<file path="src/rtl/fetch_ctrl.sv">
// Fetch-stage PC control: selects the next-PC source, tracks exception-handler mode,
// saves EPC/cause, squashes wrong-path fetches after redirects and runs a stall watchdog.
module fetch_ctrl #(
    parameter int FLUSH_CYCLES = 2,
    parameter int STALL_LIMIT  = 16
) (
    input  logic        i_clk,
    input  logic        i_rst,
    input  logic        i_branch_taken,
    input  logic        i_eret,
    input  logic        i_exc_req,
    input  logic [4:0]  i_exc_cause,
    input  logic [31:0] i_exc_pc,
    input  logic        i_stall,
    input  logic [31:0] i_fetch_pc,
    output logic [1:0]  o_pcsrc,
    output logic        o_pcWrite,
    output logic [31:0] o_epc,
    output logic [4:0]  o_cause,
    output logic        o_flush,
    output logic        o_exl,
    output logic        o_dbl_fault
);

    localparam logic [0:0] RUN     = 1'b0;
    localparam logic [0:0] HANDLER = 1'b1;

    localparam logic [1:0] PC_SEQ  = 2'b00;
    localparam logic [1:0] PC_BR   = 2'b01;
    localparam logic [1:0] PC_ERET = 2'b10;
    localparam logic [1:0] PC_EXC  = 2'b11;

    localparam logic [2:0] FLUSH_LOAD    = 3'(FLUSH_CYCLES);
    localparam logic [7:0] STALL_MAX     = 8'(STALL_LIMIT - 1);
    localparam logic [4:0] WATCHDOG_CODE = 5'h1F;

    logic [0:0]  r_state;
    logic [31:0] r_epc;
    logic [4:0]  r_cause;
    logic        r_dblFault;
    logic [2:0]  r_flushCnt;
    logic [7:0]  r_stallCnt;

    logic        w_watchdog;
    logic        w_exc;
    logic        w_redirect;
    logic [1:0]  w_pcsrc;
    logic        w_pcWrite;

    // Priority chain; an exception while already in HANDLER falls through to lower events.
    always_comb begin
        w_watchdog = i_stall && (r_stallCnt == STALL_MAX);
        w_exc      = i_exc_req || w_watchdog;
        w_pcsrc    = PC_SEQ;
        w_pcWrite  = 1'b1;
        if (i_rst) begin
            w_pcWrite = 1'b0;
        end else if (w_exc && (r_state == RUN)) begin
            w_pcsrc = PC_EXC;
        end else if (i_eret && (r_state == HANDLER)) begin
            w_pcsrc = PC_ERET;
        end else if (i_branch_taken) begin
            w_pcsrc = PC_BR;
        end else if (i_stall) begin
            w_pcWrite = 1'b0;
        end
        w_redirect = (w_pcsrc != PC_SEQ);
    end

    always_ff @(posedge i_clk) begin
        if (i_rst) begin
            r_state    <= RUN;
            r_epc      <= '0;
            r_cause    <= '0;
            r_dblFault <= 1'b0;
            r_flushCnt <= '0;
            r_stallCnt <= '0;
        end else begin
            if (w_pcsrc == PC_EXC) begin
                r_state <= HANDLER;
                // External request wins over a coincident watchdog trip.
                r_epc   <= i_exc_req ? i_exc_pc    : i_fetch_pc;
                r_cause <= i_exc_req ? i_exc_cause : WATCHDOG_CODE;
            end else if (w_pcsrc == PC_ERET) begin
                r_state <= RUN;
            end

            if (w_exc && (r_state == HANDLER)) begin
                r_dblFault <= 1'b1;
            end

            if (w_redirect) begin
                r_flushCnt <= FLUSH_LOAD;
            end else if (r_flushCnt != 3'd0) begin
                r_flushCnt <= r_flushCnt - 3'd1;
            end

            if (w_redirect || !i_stall || w_watchdog) begin
                r_stallCnt <= '0;
            end else begin
                r_stallCnt <= r_stallCnt + 8'd1;
            end
        end
    end

    assign o_pcsrc     = w_pcsrc;
    assign o_pcWrite   = w_pcWrite;
    assign o_epc       = r_epc;
    assign o_cause     = r_cause;
    assign o_flush     = (r_flushCnt != 3'd0);
    assign o_exl       = (r_state == HANDLER);
    assign o_dbl_fault = r_dblFault;

endmodule

</file>
<file path="config.mk">
export PLATFORM = ihp-sg13g2
export DESIGN_NAME = fetch_ctrl
export DESIGN_NICKNAME = d
export VERILOG_FILES = /design/src/rtl/fetch_ctrl.sv
export SDC_FILE = /design/constraint.sdc
export NUM_CORES = 1
export LEC_CHECK = 0
export ABC_AREA = 1
export BUFFER_PORTS_ARGS = -buffer_cell sg13g2_buf_2
export CAP_MARGIN = 20
export CORE_ASPECT_RATIO = 1.5
export CORE_MARGIN = 20
export CORE_UTILIZATION = 50
export DETAILED_ROUTE_END_ITERATION = 8
export PLACE_DENSITY = 0.93
export REMOVE_ABC_BUFFERS = 1
export SYNTH_ARGS = -nofsm -noshare
export SYNTH_HDL_FRONTEND = slang
export SYNTH_SLANG_ARGS = --single-unit
export TNS_END_PERCENT = 100
</file>
<file path="constraint.sdc">
create_clock -name i_clk -period 1.7 [get_ports i_clk]
set_clock_uncertainty 0.15 [all_clocks]
set_input_delay 0.51 -clock i_clk [delete_from_list [all_inputs] [get_ports i_clk]]
set_output_delay 0.51 -clock i_clk [all_outputs]
set_load 0.005 [all_outputs]
</file>
==> results of run 1 <==
-- synth_stat cells --
master / n / area (sq um)
nand2b_1: 10 / 90.7
inv_1: 17 / 92.5
and2_1: 1 / 9.07
inv_4: 1 / 10.9
buf_8: 2 / 47.2
nor2b_1: 61 / 553
buf_4: 1 / 14.5
buf_1: 15 / 109
buf_2: 1 / 9.07
nand2_1: 7 / 50.8
nand3_1: 4 / 36.3
nor3_1: 39 / 354
a21oi_1: 40 / 363
xnor2_1: 5 / 72.6
inv_2: 1 / 7.26
nor3_2: 1 / 16.3
o21ai_1: 12 / 109
xor2_1: 1 / 14.5
tiehi: 1 / 7.26
nor2_1: 42 / 305
nand4_1: 1 / 10.9
nor2_2: 1 / 10.9
nand2_2: 3 / 32.7
dfrbpq_1: 50 / 2450
-- layout make-up --
class                      count  area (sq um)  share of cell area [%]
clock inverter                 6          32.7                   0.491
tie                           50           363                    5.46
multi-input combinational    228          2050                    30.9
clock buffer                   9           131                    1.97
timing repair buffer         169          1500                    22.5
sequential                    50          2460                    37.0
inverter                      19           114                    1.72
-- state kept, by name, indices dropped and copies added, names as in the netlist --
| name | flops |
|---|---|
| r_stallCnt | 8 |
| o_epc | 32 |
| r_flushCnt | 3 |
| o_dbl_fault | 1 |
| o_exl | 1 |
| o_cause | 5 |
-- kinds of logic (layout without fill, tap and decap cells) --
logic type | count (synthesis) | after routing | synth area share, %
other | 1 | 50 | 0.152
buffers and inverters | 38 | 203 | 6.08
AOI/OAI and AO/OA | 52 | 52 | 9.88
xor gates and xnor gates | 6 | 6 | 1.82
and+or+nand+nor | 170 | 170 | 30.8
DFF | 50 | 50 | 51.3
-- where the power goes --
part | switching [mW] | total (mW) | internal (mW)
Sequential | 0.0326 | 1.73 | 1.70
Combinational | 0.192 | 0.396 | 0.204
Clock | 0.256 | 0.462 | 0.206
Total | 0.481 | 2.59 | 2.11
-- metrics by stage --
stage / area, sq um / hold WS, ns
floorplan: 4950 / 0.113
finish: 6650 / 0.144
detailed placement: 6290 / 0.139
global route: 6650 / 0.162
CTS: 6620 / 0.135
global placement: 6290 / 0.122
-- placed cells by master, fill, tap and decap left out, types with 3 or more instances in the layout --
cell type    n
buf_2      125
nor2b_1     61
tiehi       50
dfrbpq_1    46
buf_1       42
nor2_1      40
a21oi_1     39
nor3_1      39
inv_1       21
o21ai_1     12
nand2b_1    10
buf_4       10
nand2_2      6
xnor2_1      5
nand2_1      4
nand3_1      4
dfrbpq_2     4
nor2_2       3
inv_2        3
-- timing repair --
item,4_1_cts,5_1_grt
setup endpoints to repair,3,4
pin swaps,3,2
setup buffers,16,3
resized for setup,8,9
-- layer usage --
metal	up-vias	GRT usage, %	part of all wire [%]
Metal2	1142	25.3	60
Metal4	0	0.851	7.0
Metal5	-	0	0
Metal1	1439	-	-
Metal3	94	10.4	33
-- how the worst max path moves through the flow --
stage / startpoint / end / slack (ns) / cells after the start
after floorplan: i_stall / o_pcWrite / -0.18 / 7
after global placement: i_stall / o_pcWrite / -0.06 / 9
after detailed placement: i_stall / o_pcWrite / -0.11 / 9
after CTS: i_stall / o_pcWrite / -0.04 / 9
after global routing: r_stallCnt[0] / o_pcWrite / -0.18 / 9
final: i_stall / o_pcWrite / -0.14 / 10
-- critical path, cell delays in order --
cell and delay [ns]:
buf_16 0.05, nand2_2 0.04, nor2_2 0.06, nand2_2 0.06, nand2_2 0.05, buf_1 0.08, nand2_2 0.06, a21oi_2 0.09
nand2b_1 0.10, buf_2 0.08
==> impl_metrics.toml, run 1 <==
[die]
start_util_pct = 53.2
taps = 0
io-pin-count = 118
die_area_sq_mm = 0.0191
die_w_um = 120
fp.dieH_um = 160
rows = 30
core_sq_mm = 0.00898

[worst_hold_path]
min_path_type = "reg -> reg"
min_path_cells = 2
min_to = "o_dbl_fault"
min_from = "o_dbl_fault"

[timing]
worstMarginPinSlew_ns = 0.189
drv_fanout = 0
final_max_slew_viol_count = 0
post-route-period-util_pct = 108
fin_ws_ns = -0.143
max_clock_freq_mhz = 543
rsz0062_at_grt = "yes"
setup_tns_ns = -0.318
fin_crit_ns = 1.84
setup_viol = 4
slew_headroom_pct = 92.5
hold_viol = 0

[drt]
drt-initial-drc-count = 145
wl_per_cell_um = 22.3
ant_nets = 0
dr_wl_metal4_um = 827
drt-metal2-wl_mm = 7.11
vias_per_cell = 5.04
vias = 2675
routed_wl_mm = 11.9
drc = 0
metal3_wirelength_mm = 3.92
dr.pass1.iters = 4

[setup_path]
arrival_ns = 1.18
timing.rr.end = "o_dbl_fault"
timing.critical_path.from_type = "input pin"
path_class = "in -> out"
r2r_start = "r_stallCnt[0]"
required_ns = 1.04
cp-end-kind = "output port"
rr_worst_depth = 18
critPathMaxFanout = 3
ff2ff_setup_slack_ns = 0.04

[cts]
cts_tree = "built"
path_clk_slew_ns = 0.05
root_buffer = "buf_4"
htreeDepth = 3
cts_buffers = 9
clk_path_buf_depth = 2
ctsHoldBuffers = 0
clock_sinks = 50
clk_latency_ns = 0.22

[run_status]
status = "complete, but fails checks"
failed_checks = "setup timing"

[grt]
antenna_found_initial = 0
grt_util_all_layers_pct = 8.69
grt_pass1_wl_mm = 17.9
grt-ovfl-total = 0
grt_max_degree = 9
first_global_vias = 2622

[pwr]
vdd_drop_max_v = 0.00486
finalPower_mw = 2.59
p_leak_nw = 181
power_density_mw_per_mm2 = 390

[synthesis]
yosysSeqAreaShare_pct = 51.3
syn_area_sq_mm = 0.00478
synth-seq-cells = 50
yosysWarnings = 1
synthDistinctLibCells = 24
avgSynthCellArea_sq_um = 15.1
syn-instance-count = 317

[placement]
place_hpwl_mm = 9.89
io_buffers = 117
dpl.cell_count = 499
routabilityCongestion = 0.559
place_ws_ns = -0.114

[layout]
area_growth_pct = 39.2
fin_nets = 602
fillers = 452
drive_gt1_share_pct = 29.2
finish.utilization_pct = 74.0
finalNonFillerCells = 531
diodes = 0

[run]
drv_cap = 0
Power figures use the tool's default switching activity.
==> inputs of run 2 (changes only) <==
- CORE_UTILIZATION: 50 -> 45
- PLACE_DENSITY: 0.93 -> 0.89
- clock period: 1.7 -> 1.6 ns (I/O delays scaled with it)
==> run 2 against run 1 <==
The run still ends with setup timing unresolved. Sequential share of layout area fell by 0.31 points. Die area rose by 7.8%. Hold slack improved by 0.0054 ns. Critical path type unchanged.
==> impl_metrics.toml, run 2 (synthesized netlist as in run 1, its figures left out) <==
[drt]
vias_per_cell = 4.94
ant_nets = 0
drc = 0
wl_per_cell_um = 21.9
vias = 2654
metal3_wirelength_mm = 4.02
drt-initial-drc-count = 138
routed_wl_mm = 11.8
dr.pass1.iters = 4
dr_wl_metal4_um = 410
drt-metal2-wl_mm = 7.33

[setup_path]
cp-end-kind = "output port"
required_ns = 0.97
ff2ff_setup_slack_ns = 0.02
slowest_delay_ns = 0.13
path_class = "in -> out"
crit_family = "simple AND/OR/NAND/NOR gates"
path_cells = "buf_8 > nand2_2 > nor2_2 > nand2_2 > nand2_2 > nand2_2 > a21oi_1 > buf_2"
r2r_start = "r_stallCnt[4]"
crit_path_frequent_cell = "nand2_2"
timing.critical_path.from_type = "input pin"
arrival_ns = 1.06
crit_start = "i_stall"
rr_worst_depth = 18
critPathMaxFanout = 4
cp_slowest_cell = "a21oi_1"
cp.buffers_inverters = 2
timing.rr.end = "r_flushCnt[1]"

[run_status]
failed_checks = "setup timing"
status = "complete, but fails checks"

[timing]
post-route-period-util_pct = 106
worstMarginPinSlew_ns = 0.168
max_clock_freq_mhz = 592
final_max_slew_viol_count = 0
drv_fanout = 0
fin_crit_ns = 1.69
rsz0062_at_grt = "yes"
slew_headroom_pct = 93.3
fin_ws_ns = -0.0900
hold_viol = 0
setup_tns_ns = -0.213
setup_viol = 4
hold_ws_ns = 0.150

[placement]
routabilityCongestion = 0.555
place_hpwl_mm = 9.57
io_buffers = 117

[grt]
first_global_vias = 2650
grt_pass1_wl_mm = 18.1
busiest_layer = "Metal2"
grt.metal4_usage_pct = 0.0670
grt_util_metal2_pct = 23.9
grt-ovfl-total = 0
grt_util_all_layers_pct = 7.96
grt_max_degree = 9
grt_use_metal3_pct = 9.64
antenna_found_initial = 0

[die]
taps = 0
die_area_sq_mm = 0.0206
start_util_pct = 47.3
rows = 32
die_w_um = 124
core_sq_mm = 0.0101
fp.dieH_um = 166
io-pin-count = 118

[layout]
area_growth_pct = 40.5
final_common_cell = "buf_2"
fillers = 535
multi_input_area_sq_mm = 0.00207
fin_nets = 608
register_area_sq_mm = 0.00246
largest_reg_flops = 32
mostFrequentLayoutCells = "buf_2, nor2b_1, buf_1"
drive_gt1_share_pct = 29.1
diodes = 0

[worst_hold_path]
min_path_cells = 2
min_path_type = "reg -> reg"
min_from = "o_dbl_fault"
min_to = "o_dbl_fault"

[cts]
htreeDepth = 3
cts_buffers = 9
ctsHoldBuffers = 0
clk_path_buf_depth = 2
root_buffer = "buf_4"
cts_tree = "built"
clock_sinks = 50
clk_latency_ns = 0.23
path_clk_slew_ns = 0.05

[pwr]
vdd_drop_max_v = 0.00561
power_density_mw_per_mm2 = 411
p_leak_nw = 249

[run]
drv_cap = 0
==> run 2: final cells by class <==
cell class / instances / share of cell area (%)
inverter: 19 / 1.70
timing repair buffer: 175 / 23.0
tie: 50 / 5.41
clock buffer: 9 / 1.95
clock inverter: 6 / 0.487
sequential: 50 / 36.6
multi-input combinational: 228 / 30.8
==> run 2: power breakdown <==
| part | internal, mW | switching (mW) | total (mW) |
|---|---|---|---|
| registers | 1.81 | 0.0343 | 1.84 |
| logic | 0.222 | 0.205 | 0.427 |
| clock network | 0.218 | 0.273 | 0.492 |
| total | 2.25 | 0.513 | 2.76 |
==> run 2: worst max-delay path by stage <==
stage	end	slack, ns	cells after the start
2_1_floorplan	o_pcWrite	-0.22	7
3_3_place_gp	o_pcWrite	-0.11	9
3_5_place_dp	o_epc[18]	-0.15	11
4_1_cts	o_pcWrite	-0.06	8
5_1_grt	o_pcWrite	-0.16	9
6_report	o_pcsrc[0]	-0.09	8
==> run 2: worst register-to-register path, stage by stage, from the launching register on <==
cell and delay (ns):
dfrbpq_2 0.20, inv_1 0.05, nand2_2 0.06, nor2_2 0.07, nand2_2 0.05, nand2_2 0.04
nand2_2 0.07, buf_1 0.08, buf_1 0.06, buf_1 0.06, buf_1 0.07, buf_1 0.08
buf_1 0.07, buf_1 0.06, buf_1 0.06, buf_2 0.09, nand3_1 0.05, nand2_1 0.05
nand2b_1 0.04
==> run 2: timing repair <==
item	CTS	global route
gates resized for setup	13	7
pin swaps	5	4
hold endpoints to repair	0	0
setup buffers	12	10
endpoints found under the setup margin	3	19
==> run 2: per-layer routing <==
layer / share of wire [%] / vias to the layer above
Metal3: 34 / 64
Metal5: 0 / -
Metal1: - / 1455
Metal4: 3.5 / 0
Metal2: 62 / 1135
==> run 2: metrics by stage <==
step | util [%] | area (sq um) | std cells | total power [mW] | setup WS (ns)
global route | 66.4 | 6710 | 537 | 2.88 | -0.163
detailed placement | 62.8 | 6340 | 504 | 2.27 | -0.152
global placement | 62.8 | 6340 | 504 | 2.26 | -0.114
finish | 66.4 | 6710 | 537 | 2.76 | -0.0900
CTS | 65.8 | 6640 | 531 | 2.77 | -0.0575
floorplan | - | 4950 | 347 | 2.03 | -0.223
==> inputs of run 3 (changes only) <==
- ABC_AREA: 1 -> unset
==> run 3 against run 2 <==
The run still ends with setup timing unresolved. Die area up 0.33%. Synthesized cell count down 13%. Area after synthesis up 0.46%. Sequential power about the same. Count of clock-buffer cells in the layout unchanged. Global-route usage down 0.16 points. Sequential cell count unchanged. Non-clock buffer count down 11. Routed wire length down 1.1%. Critical path depth down 2. Cell count down 10%.
==> impl_metrics.toml, run 3 <==
[run_status]
status = "complete, but fails checks"
failed_checks = "setup timing"

[placement]
place_ws_ns = -0.259
dpl.cell_count = 463
io_buffers = 117
place_hpwl_mm = 9.67
dpl_cell_area_sq_mm = 0.00637
routabilityCongestion = 0.588

[run]
drv_cap = 0

[timing]
post-route-period-util_pct = 112
fin_ws_ns = -0.199
slew_headroom_pct = 89.9
setup_viol = 3
final_max_slew_viol_count = 0
hold_viol = 0
setup_tns_ns = -0.593
drv_fanout = 0
worstMarginPinSlew_ns = 0.254
rsz0062_at_grt = "yes"
fin_crit_ns = 1.80
max_clock_freq_mhz = 556
hold_ws_ns = 0.148

[grt]
first_global_vias = 2650
grt_max_degree = 9
grt-ovfl-total = 0
grt_util_all_layers_pct = 7.81
grt_pass1_wl_mm = 17.8
antenna_found_initial = 0

[worst_hold_path]
min_to = "o_dbl_fault"
min_path_cells = 2
min_from = "o_dbl_fault"
min_path_type = "reg -> reg"

[pwr]
vdd_drop_max_v = 0.00349
power_density_mw_per_mm2 = 402
p_leak_nw = 260
finalPower_mw = 2.67

[layout]
fillers = 509
finalNonFillerCells = 482
final_common_cell = "buf_2"
diodes = 0
area_growth_pct = 38.4
mostFrequentLayoutCells = "buf_2, inv_1, tiehi"
fin_nets = 553
final_area_sq_mm = 0.00664
largest_reg_flops = 32
finish.utilization_pct = 65.4
drive_gt1_share_pct = 29.7

[drt]
vias_per_cell = 5.27
drc = 0
wl_per_cell_um = 24.1
routed_wl_mm = 11.6
vias = 2541
dr.pass1.iters = 4
drt-initial-drc-count = 118
ant_nets = 0

[synthesis]
ys.flop_type = "dfrbpq_1"
syn-instance-count = 275
synthDistinctLibCells = 23
avgSynthCellArea_sq_um = 17.4
synth-seq-cells = 50
syn_area_sq_mm = 0.00480
yosysSeqAreaShare_pct = 51.1
synth_area_leaders = "dfrbpq_1, mux2_1, a221oi_1"
yosysTopAreaCell = "dfrbpq_1"
synth_common_cells = "dfrbpq_1, inv_1, nor2_1"
synth_top_area_share_pct = 51.1
yosysMostFrequentCell = "dfrbpq_1"
yosysWarnings = 1

[die]
io-pin-count = 118
start_util_pct = 47.2
core_sq_mm = 0.0102
fp.dieH_um = 166
taps = 0
die_area_sq_mm = 0.0207
die_w_um = 124
rows = 32

[cts]
cts_buffers = 9
root_buffer = "buf_4"
cts_tree = "built"
path_clk_slew_ns = 0.05
clock_sinks = 50
htreeDepth = 3
clk_latency_ns = 0.23
clk_path_buf_depth = 2
ctsHoldBuffers = 0

[setup_path]
cp-end-kind = "output port"
ff2ff_setup_slack_ns = 0.10
rr_worst_depth = 6
required_ns = 0.97
timing.rr.end = "o_epc[6]"
path_cells = "buf_16 > nor2b_2 > nand4_1 > a21o_2 > a21oi_2 > buf_2"
timing.critical_path.from_type = "input pin"
r2r_start = "r_stallCnt[3]"
crit_start = "i_stall"
critPathMaxFanout = 5
arrival_ns = 1.17
slowest_delay_ns = 0.22
path_class = "in -> out"
cp_slowest_cell = "a21o_2"
## run 3: cell types whose count changed after synthesis, moves of 29 or more
cell,before,now
nor3_1,39,4
a21oi_1,40,8
inv_1,17,46
a221oi_1,0,37
mux2_1,0,32
nor2b_1,61,2
## run 3: repair_timing
action,CTS,global route
resized for setup,9,4
setup buffers,4,1
setup endpoints to repair,7,30
pin swaps,4,3
## run 3: cells by family (layout without fill, tap and decap cells)
kind of cell	Yosys count	count (layout)	share of synthesized area, %
XOR/XNOR	6	6	1.82
AND/OR/NAND/NOR	71	71	12.4
flip-flops	50	50	51.1
buffers and inverters	67	225	9.15
other	1	50	0.151
multiplexers	32	32	12.1
AO/OA/AOI/OAI	48	48	13.4
## run 3: cell type report
cell class,instances,area (sq um),area share [%]
inverters,46,250,3.77
repair buffers,164,1490,22.4
tie cells,50,363,5.46
clock buffers,9,131,1.97
multi-input cells,157,1920,29.0
flip-flops and latches,50,2450,36.9
clock inverters,6,32.7,0.492
## run 3: worst max-delay path by stage
stage | cells past startpoint | slack (ns) | to
3_5_place_dp | 7 | -0.26 | o_epc[6]
5_1_grt | 6 | -0.25 | o_pcWrite
4_1_cts | 6 | -0.16 | o_pcWrite
3_3_place_gp | 6 | -0.19 | o_pcsrc[0]
2_1_floorplan | 4 | -0.38 | o_pcsrc[0]
6_report | 6 | -0.20 | o_pcsrc[0]
## run 3: critical path: cells and delay by family
family	cells	cell delay, ns
AO/OA/AOI/OAI	2	0.29
buffers and inverters	2	0.14
AND/OR/NAND/NOR	2	0.26
## run 3: layer usage
metal	track usage, %	routed length, um	vias to the layer above	share of wire, %
Metal5	0	10	-	0.086
Metal4	0.0670	425	2	3.7
Metal2	21.2	6590	1098	57
Metal3	11.2	4600	89	40
Metal1	-	-	1352	-
## run 3: power breakdown
group	total [mW]	internal (mW)	switching, mW
Sequential	1.81	1.78	0.0277
Clock	0.492	0.219	0.273
Combinational	0.372	0.196	0.176
